[config.mk]
export PLATFORM = ihp-sg13g2
export DESIGN_NAME = led_blink_seq
export DESIGN_NICKNAME = d
export VERILOG_FILES = /design/src/rtl/led_blink_seq.sv
export SDC_FILE = /design/constraint.sdc
export NUM_CORES = 1
export LEC_CHECK = 0
export BUFFER_PORTS_ARGS = -buffer_cell sg13g2_buf_2
export CAP_MARGIN = 20
export CORE_UTILIZATION = 60
export DETAILED_ROUTE_END_ITERATION = 8
export GPL_TIMING_DRIVEN = 0
export HOLD_SLACK_MARGIN = 0.05
export MAX_ROUTING_LAYER = Metal4
export PLACE_DENSITY = 0.91
export SLEW_MARGIN = 0
export SYNTH_ARGS = -nofsm -noshare
export SYNTH_HDL_FRONTEND = slang
export SYNTH_SLANG_ARGS = --single-unit
[constraint.sdc]
create_clock -name clk -period 2 [get_ports clk]
set_input_delay 0.4 -clock clk [delete_from_list [all_inputs] [get_ports clk]]
set_output_delay 0.4 -clock clk [all_outputs]
set_load 0.005 [all_outputs]
[src/rtl/led_blink_seq.sv]
// led_blink_seq: blinks an LED blink_num times per sequence using a tick prescaler.
// Each blink is ON_TICKS ticks lit followed by OFF_TICKS ticks dark, where one
// tick is DIV clock cycles. All outputs are registered.
// Optional feature macro: LED_BLINK_REPEAT_EN. When it is defined, a sequence
// that ends with repeat_req high pauses for PAUSE_TICKS ticks and then runs again.
// When it is undefined, repeat_req is ignored.
// The auto-restart request port is called repeat_req because "repeat" is a
// reserved word in SystemVerilog.

module led_blink_seq #(
   parameter int DIV         = 25000000,
   parameter int ON_TICKS    = 1,
   parameter int OFF_TICKS   = 1,
   parameter int PAUSE_TICKS = 4
) (
   input  logic        clk,
   input  logic        rst,
   input  logic        start,
   input  logic [3:0]  blink_num,
   input  logic        repeat_req,
   output logic        led,
   output logic        busy,
   output logic        done,
   output logic [28:0] count,
   output logic [3:0]  blinks_left
);

   // The tick counter only has to reach the longest phase length.
   // PAUSE_TICKS is included so the same width serves both builds.
   localparam int MAX_A    = (ON_TICKS > OFF_TICKS) ? ON_TICKS : OFF_TICKS;
   localparam int MAX_T    = (MAX_A > PAUSE_TICKS) ? MAX_A : PAUSE_TICKS;
   localparam int TW       = (MAX_T > 1) ? $clog2(MAX_T) : 1;

   localparam logic [28:0]   DIV_LAST   = 29'(DIV - 1);
   localparam logic [TW-1:0] ON_LAST    = TW'(ON_TICKS - 1);
   localparam logic [TW-1:0] OFF_LAST   = TW'(OFF_TICKS - 1);
`ifdef LED_BLINK_REPEAT_EN
   localparam logic [TW-1:0] PAUSE_LAST = TW'(PAUSE_TICKS - 1);
`endif

`ifdef LED_BLINK_REPEAT_EN
   typedef enum logic [1:0] {IDLE, ON, OFF, PAUSE} state_t;
`else
   typedef enum logic [1:0] {IDLE, ON, OFF} state_t;
`endif

   state_t          state;
   logic [TW-1:0]   tick_cnt;
   logic [3:0]      latched_num;
   logic            tick;

   // A tick is the last cycle of a prescaler period. The prescaler never counts
   // past DIV-1, so it cannot overflow.
   assign tick = (count == DIV_LAST);

`ifndef LED_BLINK_REPEAT_EN
   // Without the repeat feature, nothing reads the restart request or the
   // latched blink count. They are collected here so they are still consumed.
   logic [4:0] unused_inputs;
   assign unused_inputs = {repeat_req, latched_num};
`endif

   // This block is the sequencer FSM. It also drives the prescaler, the per-state
   // tick counter and all registered outputs. done defaults low and is raised
   // for exactly one cycle when a sequence ends.
   always_ff @(posedge clk) begin
      if (rst) begin
         state       <= IDLE;
         led         <= 1'b0;
         busy        <= 1'b0;
         done        <= 1'b0;
         count       <= '0;
         tick_cnt    <= '0;
         blinks_left <= '0;
         latched_num <= '0;
      end else begin
         done <= 1'b0;
         case (state)
            IDLE: begin
               count    <= '0;
               tick_cnt <= '0;
               if (start && (blink_num != 4'd0)) begin
                  latched_num <= blink_num;
                  blinks_left <= blink_num;
                  state       <= ON;
                  led         <= 1'b1;
                  busy        <= 1'b1;
               end
            end

            ON: begin
               if (tick) begin
                  count <= '0;
                  if (tick_cnt == ON_LAST) begin
                     tick_cnt    <= '0;
                     state       <= OFF;
                     led         <= 1'b0;
                     blinks_left <= blinks_left - 4'd1;
                  end else begin
                     tick_cnt <= tick_cnt + 1'b1;
                  end
               end else begin
                  count <= count + 29'd1;
               end
            end

            OFF: begin
               if (tick) begin
                  count <= '0;
                  if (tick_cnt == OFF_LAST) begin
                     tick_cnt <= '0;
                     if (blinks_left != 4'd0) begin
                        state <= ON;
                        led   <= 1'b1;
                     end else begin
`ifdef LED_BLINK_REPEAT_EN
                        if (repeat_req) begin
                           state <= PAUSE;
                           done  <= 1'b1;
                        end else begin
                           state <= IDLE;
                           busy  <= 1'b0;
                           done  <= 1'b1;
                        end
`else
                        state <= IDLE;
                        busy  <= 1'b0;
                        done  <= 1'b1;
`endif
                     end
                  end else begin
                     tick_cnt <= tick_cnt + 1'b1;
                  end
               end else begin
                  count <= count + 29'd1;
               end
            end

`ifdef LED_BLINK_REPEAT_EN
            PAUSE: begin
               if (tick) begin
                  count <= '0;
                  if (tick_cnt == PAUSE_LAST) begin
                     tick_cnt    <= '0;
                     blinks_left <= latched_num;
                     state       <= ON;
                     led         <= 1'b1;
                  end else begin
                     tick_cnt <= tick_cnt + 1'b1;
                  end
               end else begin
                  count <= count + 29'd1;
               end
            end
`endif

            default: begin
               state    <= IDLE;
               led      <= 1'b0;
               busy     <= 1'b0;
               count    <= '0;
               tick_cnt <= '0;
            end
         endcase
      end
   end

endmodule

* After elaboration in Yosys (flattened, before gate mapping) *
Index checks and enable logic that the tools add are counted.

cells by class
  add/subtract/negate cells = 3
  equal/unequal tests = 10
  mux-type cells = 24
  bitwise operators = 5
  reductions and logical operators = 14

operator list
  cell                     count
  $add A29 B1 Y29 const B  1
  $eq A29 B25 Y1 const B   1
  $ne A2 B2 Y1 const B     7
  $mux W2                  6
  $mux W4                  3
  $mux W1                  11
  $reduce_and A5 Y1        2
  $pmux W4 S2              1
  $reduce_bool A4 Y1       2
  $pmux W1 S3              2
  $pmux W2 S3              1
  $reduce_and A6 Y1        1
  $not A1 Y1               5
  $logic_not A2 Y1         2
  $reduce_and A4 Y1        1
  $reduce_or A2 Y1         2
  $reduce_or A4 Y1         1
  $sub A4 B1 Y4 const B    1
  $reduce_or A3 Y1         1
  $add A2 B1 Y2 const B    1
  $eq A2 B1 Y1 const B     1
  $eq A2 B2 Y1 const B     1
  $reduce_bool A2 Y1       1
  $logic_and A1 B1 Y1      1

storage, ports and cells
  register bits after elaboration = 40
  input bits = 8
  output and inout bits = 36

* Logic depth before layout (Yosys ltp) *
Gate-level depths: netlist of the first run.

  depth in word-level cells = 5
  mapped depth = 7
  gate-level depth less buffers = 5

* Worst setup path after synthesis of the first run *
OpenSTA, ideal clock, no wires.

  kind = register -> register
  from = register count[1]
  to = register count[15]
  library setup time = 0.120 ns
  arrival = 1.155 ns
  required time = 1.880 ns
  setup slack = 0.725 ns
  stages on the path, launching flop included = 7
  buffers on the path = 1
  clock period less this slack = 1.275 ns
  cells stage by stage = dfrbpq_1 > nand4_1 > nor4_2 > buf_8 > nand3_1 > xor2_1 > nor2_2

between the ends
  longest elaborated chain between the ends = 2
  elaborated cells between the ends (all ways) = 3

RTL lines
  what                                                                     RTL line  text
  start, declared                                                          24        output logic [28:0] count,
  start signal, assigned                                                   103       count <= count + 29'd1;
  start signal, assigned                                                   135       count <= count + 29'd1;
  parallel branches: the longest is 2 deep, another holds $add A29 B1 Y29  --

Several ways; the timed one is not identified.
A chain may end at the register's enable or synchronous reset.

* Worst setup path after layout of the first run *
  from = register count[1]
  to = register count[13]

Same word-level chain as after synthesis.

==> results of run 1 <==
## sequential cells by signal, indices dropped and copies added, names as in the netlist
register     flops
led              1
busy             1
done             1
blinks_left      4
tick_cnt         2
state            2
count           29
## power groups by stage
stage               clock network (mW)  logic [mW]  registers (mW)
floorplan                            0      0.0570            1.12
global placement                     0      0.0843            1.13
detailed placement                   0      0.0884            1.13
CTS                              0.342      0.0890            1.11
global route                     0.377       0.101            1.12
finish                           0.336      0.0905            1.11
## final cells by class
class | instances | area (um^2) | area share
Sequential cell | 40 | 1960 | 0.405
Clock buffer | 9 | 131 | 0.0270
Multi-Input combinational cell | 175 | 1840 | 0.380
Timing Repair Buffer | 51 | 446 | 0.0923
Inverter | 7 | 38.1 | 0.00788
Tie cell | 40 | 290 | 0.0601
Buffer | 9 | 131 | 0.0270
## worst min path at each step
stage | startpoint | end | slack (ns)
final | busy | busy | 0.32
after global routing | busy | busy | 0.35
after CTS | busy | busy | 0.32
after detailed placement | busy | busy | 0.31
after global placement | busy | busy | 0.30
after floorplan | tick_cnt[1] | tick_cnt[0] | 0.30
## cell families after synthesis
family                 count (synthesis)  share of synthesized area
other                                  1                    0.00183
flip-flops                            40                      0.495
multiplexers                           3                     0.0137
AO/OA/AOI/OAI                         16                     0.0389
AND/OR/NAND/NOR                      128                      0.306
XOR/XNOR                              28                      0.103
buffers and inverters                 16                     0.0426
## critical path: cells and delay by family (launching register included)
family	cells	cell delay [ns]
simple gates	5	0.93
buf+inv	4	0.58
flops	1	0.25
## timing repair
item	CTS	global route
endpoints found under the hold margin	0	0
gates resized for setup	0	1
setup buffers	0	2
endpoints found under the setup margin	0	16
## layer usage
layer	vias up	share of wire	track usage
Metal1	989	-	-
Metal2	801	0.58	0.226
Metal3	58	0.38	0.105
Metal4	0	0.033	0
Metal5	-	0	-
## synthesized netlist by cell type (5+ instances only)
cell and n:
dfrbpq_1 40, nand3_1 17, nor2_2 6, xnor2_1 8, nor2_1 31, nand4_1 13, nor2b_1 6, o21ai_1 7
xor2_1 20, nor3_1 5, and3_1 5, and2_1 6, buf_1 5, nand2_1 15, nor4_1 6, a21oi_1 6
inv_1 7
## per-stage QoR
step	util	std cells	total power [mW]	setup WS, ns
6_report	0.755	331	1.54	0.116
4_1_cts	0.751	329	1.55	0.0911
3_5_place_dp	0.731	320	1.22	0.117
5_1_grt	0.755	331	1.59	0.0202
3_3_place_gp	0.723	313	1.21	0.494
2_1_floorplan	-	271	1.18	0.725
==> out/qor.txt, run 1 <==
antenna violations before repair = 0
P_int = 1.31 mW
max-cap violations = 0
syn avg cell area = 17.1 um^2
Num CTS Buffers = 9
Final min period = 1.88 ns
Distinct cells, synth = 30
Critical Path Source Type = register
critical path capture point = count[13]
Initial Util = 0.619
Final TNS setup = 0 ns
worst hold slack = 0.315 ns
clk root buf = buf_4
DIE AREA = 0.0135 mm^2
CP Max Fanout = 8
synth top area cells = dfrbpq_1 49%, xor2_1 7.3%, nor2_1 5.7%
Clock Latency Late Sink = 0.23 ns
gp weighted congestion = 0.613
share of cells above drive strength 1 = 0.196
clk sinks = 40
Worst setup startpoint = count[1]
CTS max path bufs = 2
most frequent cells in the layout = 42 x buf_2, 40 x dfrbpq_1, 40 x tiehi, 31 x nor2_1, 20 x xor2_1
reg-to-reg endpoint = count[13]
IO Pins = 44
switching part of the total = 0.153
Primary FF master, synth = dfrbpq_1
Mapped Area = 0.00396 mm^2
HPWL Detailed = 5.69 mm
Tap Count = 0
Flop pwr share = 0.723
wirelength, routed = 7.30 mm
Max Clk Rate = 531 MHz
filler cell count = 305
Layout area overhead = 22.0%
Crit Path Class = reg2reg
FF-to-FF path depth = 9
Clk pwr share = 0.218
skew final = 0.00652 ns
Slew @ Worst Pin = 0.336 ns
via count = 1848
Metal2 WL = 4.27 mm
commonest non-fill, non-tap cell in the layout = buf_2
sw power = 0.235 mW
Post-Synthesis Cells = 232
Slowest cell on crit path = nand4_1
largest net degree at the start of global routing = 9
crit-path cells = nand4_1 > or2_2 > nor4_2 > or2_1 > buf_8 > buf_1 > buf_8 > buf_1 > nor2_1
number of remaining DRC errors = 0
Critical Path RT = 2.10 ns
CTS clk-pin slew, worst paths = 0.04 ns
Setup violations, final = 0
vias in the first global route = 1855
Leakage = 119 nW
Metal3 routed WL = 2.79 mm
Metal4 wire len = 241 um
Slew Limit Fails = 0
Placeable Area = 0.00640 mm^2
hold path depth = 2
max-fanout violation count = 0
vias per cell = 5.58
post-synthesis sequential area ratio = 0.495
PwrDens = 319 mW/mm^2
Placement Rows = 21
Tot GR Track Use = 0.110
Final Hold Fails = 0
grt ovf = 0
port bufs = 42
relative slew slack = 0.866
wire per inst = 22.0 um
maximum VDD drop = 3090 uV
Synth top area share = 0.495
RSZ-0062 raised after global routing = false
H-tree levels = 3
CTS tree = done
worst reg2reg setup slack = 0.12 ns
Yosys Warn Count = 1
status = completed
worst flop-to-flop path startpoint = count[1]
Hold-fix buffers, CTS = 0
total placed instance area = 0.00468 mm^2
CP arrival = 1.99 ns
Die Height = 116 um
Layout Nets = 341
first-pass GRT wire length = 11.8 mm
CP endpoint kind = register
Synth area leader = dfrbpq_1
Finished Cell Area = 0.00483 mm^2
FF+latch count, synth = 40
diode count = 0
worst min path class = reg2reg
Die Wd = 116 um
Comb pwr share = 0.059
slowest stage delay, CP = 0.26 ns
Final period util = 0.942
TritonRoute pass-1 iters = 4
initial drt markers = 141
remaining antenna violation count after routing = 0
No activity file was read; power rests on OpenSTA's default activity.
==> run 2: changes to the inputs <==
--- a/config.mk
+++ b/config.mk
@@ -7,12 +7,14 @@
 export LEC_CHECK = 0
 export BUFFER_PORTS_ARGS = -buffer_cell sg13g2_buf_2
 export CAP_MARGIN = 20
-export CORE_UTILIZATION = 60
+export CORE_ASPECT_RATIO = 0.75
+export CORE_UTILIZATION = 28
 export DETAILED_ROUTE_END_ITERATION = 8
+export GPL_ROUTABILITY_DRIVEN = 1
 export GPL_TIMING_DRIVEN = 0
 export HOLD_SLACK_MARGIN = 0.05
 export MAX_ROUTING_LAYER = Metal4
-export PLACE_DENSITY = 0.91
+export PLACE_DENSITY = 0.5
 export SLEW_MARGIN = 0
 export SYNTH_ARGS = -nofsm -noshare
 export SYNTH_HDL_FRONTEND = slang
==> run 2 against run 1 <==
Effect of this change: clock skew up 0.0014 ns; largest cell class unchanged; critical path depth unchanged; clock power up 4%; critical path type unchanged; highest routed layer unchanged; combinational power down 2.9%.
==> out/qor.txt, run 2 (same netlist as run 1, synthesis figures left out) <==
initial drt markers = 92 (was 141)
switching part of the total = 0.159 (was 0.153)
DIE AREA = 0.0238 mm^2 (was 0.0135 mm^2)
gp weighted congestion = 0.592 (was 0.613)
CP endpoint kind = register (unchanged)
CP arrival = 1.87 ns (was 1.99 ns)
vias in the first global route = 1931 (was 1855)
Final TNS setup = 0 ns (unchanged)
sw power = 0.246 mW (was 0.235 mW)
Placement Rows = 26 (was 21)
worst flop-to-flop path startpoint = count[0] (was count[1])
max FFs per register = 29 (unchanged)
Critical Path Source Type = register (unchanged)
Setup violations, final = 0 (unchanged)
Layout Nets = 341 (unchanged)
Regs by FF count = count x29, blinks_left x4 (unchanged)
Final period util = 0.881 (was 0.942)
Slew @ Worst Pin = 0.329 ns (was 0.336 ns)
max-cap violations = 0 (unchanged)
Worst setup startpoint = count[0] (was count[1])
clk sinks = 40 (unchanged)
most frequent cells in the layout = 42 x buf_2, 40 x dfrbpq_1, 40 x tiehi, 31 x nor2_1, 20 x xor2_1 (unchanged)
total placed instance area = 0.00468 mm^2 (unchanged)
Num CTS Buffers = 9 (unchanged)
worst reg2reg setup slack = 0.24 ns (was 0.12 ns)
Final min period = 1.76 ns (was 1.88 ns)
worst min path class = reg2reg (unchanged)
maximum VDD drop = 1610 uV (was 3090 uV)
WP depth = 9 (unchanged)
clk root buf = buf_4 (unchanged)
antenna violations before repair = 0 (unchanged)
critical path capture point = count[18] (was count[13])
worst hold slack = 0.325 ns (was 0.315 ns)
largest net degree at the start of global routing = 9 (unchanged)
overall power = 1.55 mW (was 1.54 mW)
TritonRoute pass-1 iters = 4 (unchanged)
register area = 0.00196 mm^2 (unchanged)
first-pass GRT wire length = 12.1 mm (was 11.8 mm)
PwrDens = 321 mW/mm^2 (was 319 mW/mm^2)
Slowest cell on crit path = dfrbpq_1 (was nand4_1)
vias per cell = 5.42 (was 5.58)
P_int = 1.30 mW (was 1.31 mW)
crit-path cells = nand4_1 > buf_1 > nor4_2 > buf_1 > buf_8 > buf_1 > nand3_1 > xor2_1 > nor2_2 (was nand4_1 > or2_2 > nor4_2 > or2_1 > buf_8 > buf_1 > buf_8 > buf_1 > nor2_1)
RSZ-0062 raised after global routing = false (unchanged)
share of cells above drive strength 1 = 0.196 (unchanged)
Clock Latency Late Sink = 0.24 ns (was 0.23 ns)
HPWL Detailed = 5.92 mm (was 5.69 mm)
via count = 1794 (was 1848)
Leakage = 551 nW (was 119 nW)
Layout area overhead = 22.0% (unchanged)
reg-to-reg endpoint = count[18] (was count[13])
Die Height = 138 um (was 116 um)
area of the multi-input gates = 0.00184 mm^2 (unchanged)
Max Clk Rate = 568 MHz (was 531 MHz)
Critical Path RT = 2.11 ns (was 2.10 ns)
commonest non-fill, non-tap cell in the layout = buf_2 (unchanged)
IO Pins = 44 (unchanged)
CTS max path bufs = 2 (unchanged)
diode count = 0 (unchanged)
Slew Limit Fails = 0 (unchanged)
Crit Path Class = reg2reg (unchanged)
grt ovf = 0 (unchanged)
remaining antenna violation count after routing = 0 (unchanged)
skew final = 0.00794 ns (was 0.00652 ns)
CTS tree = done (unchanged)
FF-to-FF path depth = 9 (unchanged)
wirelength, routed = 7.52 mm (was 7.30 mm)
most used cell, CP = buf_1
Final Hold Fails = 0 (unchanged)
number of remaining DRC errors = 0 (unchanged)
filler cell count = 890 (was 305)
max-fanout violation count = 0 (unchanged)
Comb pwr share = 0.057 (was 0.059)
CTS clk-pin slew, worst paths = 0.04 ns (about the same)
Hold-fix buffers, CTS = 0 (unchanged)
Clk pwr share = 0.226 (was 0.218)
status = completed (unchanged)
Placeable Area = 0.0134 mm^2 (was 0.00640 mm^2)
H-tree levels = 3 (unchanged)
relative slew slack = 0.869 (was 0.866)
Flop pwr share = 0.718 (was 0.723)
CP Max Fanout = 8 (unchanged)
slowest stage delay, CP = 0.25 ns (was 0.26 ns)
Tap Count = 0 (unchanged)
Die Wd = 172 um (was 116 um)
most flop-heavy register = count (unchanged)
Finished Cell Area = 0.00483 mm^2 (unchanged)
port bufs = 42 (unchanged)
Tot GR Track Use = 0.0622 (was 0.110)
Initial Util = 0.295 (was 0.619)
WP buf/inv = 4 (unchanged)
crit-path leading delay family = buffers and inverters (was simple AND/OR/NAND/NOR gates)
wire per inst = 22.7 um (was 22.0 um)
-- run 2: cell counts in the layout (fill, tap and decap cells not counted) --
No cell type changed its count.
-- run 2: stage by stage --
| stage | util | setup slack, ns | instances |
|---|---|---|---|
| after CTS | 0.358 | 0.0271 | 329 |
| after global routing | 0.360 | 0.0402 | 331 |
| after global placement | 0.344 | 0.452 | 313 |
| after detailed placement | 0.348 | 0.0411 | 320 |
| after floorplan | - | 0.725 | 271 |
| final | 0.360 | 0.238 | 331 |
-- run 2: worst min path at each step --
stage / endpoint / from / slack (ns) / cells past startpoint
2_1_floorplan: tick_cnt[0] / tick_cnt[1] / 0.30 / 2
3_3_place_gp: busy / busy / 0.31 / 2
3_5_place_dp: tick_cnt[0] / tick_cnt[1] / 0.32 / 2
4_1_cts: tick_cnt[0] / tick_cnt[1] / 0.32 / 2
5_1_grt: tick_cnt[0] / tick_cnt[1] / 0.34 / 2
6_report: tick_cnt[0] / tick_cnt[1] / 0.32 / 2
-- run 2: layout make-up --
type	instances	share of cell area
clock buffer	9	0.0270
tie	40	0.0601
timing repair buffer	51	0.0923
multi-input combinational	175	0.380
sequential	40	0.405
inverter	7	0.00788
buffer	9	0.0270
-- run 2: what timing repair did --
| action | 4_1_cts | 5_1_grt |
|---|---|---|
| setup buffers | 0 | 2 |
| setup endpoints to repair | 0 | 16 |
| resized for setup | 0 | 1 |
-- run 2: power by group through the flow --
stage | clock [mW] | sequential, mW | combinational, mW
final | 0.350 | 1.11 | 0.0879
after detailed placement | 0 | 1.13 | 0.0879
after floorplan | 0 | 1.12 | 0.0570
after global placement | 0 | 1.13 | 0.0866
after CTS | 0.373 | 1.11 | 0.0884
after global routing | 0.404 | 1.11 | 0.0988
-- run 2: metal layers --
layer | global-route usage | wire (um) | vias to the layer above
Metal1 | - | - | 994
Metal2 | 0.101 | 3670 | 781
Metal3 | 0.0808 | 3730 | 19
Metal4 | 0.000557 | 115 | 0
Metal5 | - | 0 | -
-- run 2: worst register-to-register path, delay by kind of cell (launching register included) --
| kind | cells | stage delay (ns) |
|---|---|---|
| simple gates | 4 | 0.59 |
| flops | 1 | 0.25 |
| xor+xnor | 1 | 0.12 |
| buf+inv | 4 | 0.68 |
==> run 3: changes to the inputs <==
--- a/config.mk
+++ b/config.mk
@@ -11,7 +11,6 @@
 export CORE_UTILIZATION = 28
 export DETAILED_ROUTE_END_ITERATION = 8
 export GPL_ROUTABILITY_DRIVEN = 1
-export GPL_TIMING_DRIVEN = 0
 export HOLD_SLACK_MARGIN = 0.05
 export MAX_ROUTING_LAYER = Metal4
 export PLACE_DENSITY = 0.5
==> run 3 against run 2 <==
Effect of this change: sequential power about the same; global-route usage down 0.34 points; die area unchanged; largest cell class unchanged; non-clock buffer count down 9.
==> out/qor.txt, run 3 (same netlist as run 1, synthesis figures left out) <==
status = completed (unchanged)
max-cap violations = 0 (unchanged)
share of cells above drive strength 1 = 0.193 (was 0.196)
Slew Limit Fails = 0 (unchanged)
most flop-heavy register = count (unchanged)
initial drt markers = 59 (was 92)
vias in the first global route = 1828 (was 1931)
post-CTS sizing = 0 (unchanged)
CTS max path bufs = 2 (unchanged)
Tot GR Track Use = 0.0588 (was 0.0622)
RSZ-0062 raised after global routing = false (unchanged)
via count = 1712 (was 1794)
Regs by FF count = count x29, blinks_left x4 (unchanged)
Final Hold Fails = 0 (unchanged)
Metal3 routed WL = 3.56 mm (was 3.73 mm)
worst min path class = reg2reg (unchanged)
number of remaining DRC errors = 0 (unchanged)
HPWL Detailed = 5.73 mm (was 5.92 mm)
CP endpoint kind = register (unchanged)
CP Max Fanout = 8 (unchanged)
antenna violations before repair = 0 (unchanged)
Clock Latency Late Sink = 0.22 ns (was 0.24 ns)
gp weighted congestion = 0.592 (about the same)
fin util = 0.349 (was 0.360)
TritonRoute pass-1 iters = 4 (unchanged)
Hold EP = busy (was tick_cnt[0])
PwrDens = 327 mW/mm^2 (was 321 mW/mm^2)
most frequent cells in the layout = 44 x buf_2, 40 x dfrbpq_1, 40 x tiehi, 31 x nor2_1, 20 x xor2_1 (was 42 x buf_2, 40 x dfrbpq_1, 40 x tiehi, 31 x nor2_1, 20 x xor2_1)
diode count = 0 (unchanged)
Layout Nets = 332 (was 341)
hold path depth = 2 (unchanged)
Metal2 WL = 3.55 mm (was 3.67 mm)
Final min period = 1.49 ns (was 1.76 ns)
relative slew slack = 0.870 (was 0.869)
Critical Path Source Type = register (unchanged)
Num CTS Buffers = 9 (unchanged)
IO Pins = 44 (unchanged)
Crit Path Class = reg2reg (unchanged)
CTS clk-pin slew, worst paths = 0.04 ns (about the same)
port bufs = 42 (unchanged)
H-tree levels = 3 (unchanged)
first-pass GRT wire length = 11.4 mm (was 12.1 mm)
HP Start = busy (was tick_cnt[1])
vias per cell = 5.32 (was 5.42)
skew final = 0.00360 ns (was 0.00794 ns)
Final TNS setup = 0 ns (unchanged)
Initial Util = 0.295 (unchanged)
Leakage = 556 nW (was 551 nW)
max FFs per register = 29 (unchanged)
Layout area overhead = 18.5% (was 22.0%)
max-fanout violation count = 0 (unchanged)
largest net degree at the start of global routing = 9 (unchanged)
Hold-fix buffers, CTS = 0 (unchanged)
Placement Rows = 26 (unchanged)
grt ovf = 0 (unchanged)
remaining antenna violation count after routing = 0 (unchanged)
wire per inst = 22.3 um (was 22.7 um)
commonest non-fill, non-tap cell in the layout = buf_2 (unchanged)
post-CTS setup buffer count = 0 (unchanged)
Tap Count = 0 (unchanged)
FF-to-FF path depth = 7 (was 9)
clk root buf = buf_4 (unchanged)
Die Height = 138 um (unchanged)
maximum VDD drop = 3750 uV (was 1610 uV)
Max Clk Rate = 671 MHz (was 568 MHz)
register area = 0.00196 mm^2 (unchanged)
overall power = 1.54 mW (was 1.55 mW)
Critical Path RT = 2.11 ns (about the same)
area of the multi-input gates = 0.00183 mm^2 (was 0.00184 mm^2)
wirelength, routed = 7.19 mm (was 7.52 mm)
Metal4 wire len = 84 um (was 115 um)
clk sinks = 40 (unchanged)
Slew @ Worst Pin = 0.326 ns (was 0.329 ns)
Final period util = 0.745 (was 0.881)
worst reg2reg setup slack = 0.51 ns (was 0.24 ns)
DIE AREA = 0.0238 mm^2 (unchanged)
CP arrival = 1.60 ns (was 1.87 ns)
CTS tree = done (unchanged)
worst flop-to-flop path startpoint = count[8] (was count[0])
reg-to-reg endpoint = count[17] (was count[18])
Setup violations, final = 0 (unchanged)
filler cell count = 904 (was 890)
Die Wd = 172 um (unchanged)
Placeable Area = 0.0134 mm^2 (unchanged)
[run 3: changes by cell type in the layout (fill, tap and decap cells not counted)]
cell,delta
nor4_2,-1
buf_8,-4
buf_2,+2
nor4_1,+1
buf_1,-7
[run 3: metrics by stage]
stage	hold slack [ns]	instance area [um^2]	cells	worst slack [ns]
global route	0.311	4700	322	0.335
finish	0.316	4700	322	0.510
CTS	0.315	4700	322	0.482
floorplan	0.297	4250	271	0.725
global placement	0.310	4570	313	0.516
detailed placement	0.312	4570	313	0.501
[run 3: per-layer routing]
metal,share of wire,GRT usage,vias to the layer above
Metal4,0.012,0,0
Metal5,0,-,-
Metal2,0.49,0.0949,726
Metal1,-,-,972
Metal3,0.49,0.0770,14
[run 3: cell type report]
| class | count | area share |
|---|---|---|
| Timing Repair Buffer | 51 | 0.0958 |
| Sequential cell | 40 | 0.417 |
| Clock buffer | 9 | 0.0278 |
| Multi-Input combinational cell | 175 | 0.389 |
| Tie cell | 40 | 0.0618 |
| Inverter | 7 | 0.00811 |
[run 3: worst max-delay path by stage]
stage                  start         to  slack [ns]
floorplan           count[1]  count[15]        0.72
global placement    count[0]  count[17]        0.52
detailed placement  count[8]  count[17]        0.50
CTS                 count[0]  count[17]        0.48
global route        count[0]  count[17]        0.33
finish              count[8]  count[17]        0.51
[run 3: report_power, final]
group | total, mW | switching, mW | internal (mW)
Combinational | 0.0787 | 0.0474 | 0.0312
Clock | 0.345 | 0.179 | 0.165
Sequential | 1.11 | 0.0121 | 1.10
Total | 1.54 | 0.239 | 1.30
[run 3: critical path, stage by stage, from the launching register on]
cell and delay (ns):
dfrbpq_1 0.24, nor4_1 0.28, nand3_1 0.18, nor4_2 0.17, or2_1 0.15, buf_2 0.15
buf_2 0.15, nor2_1 0.05
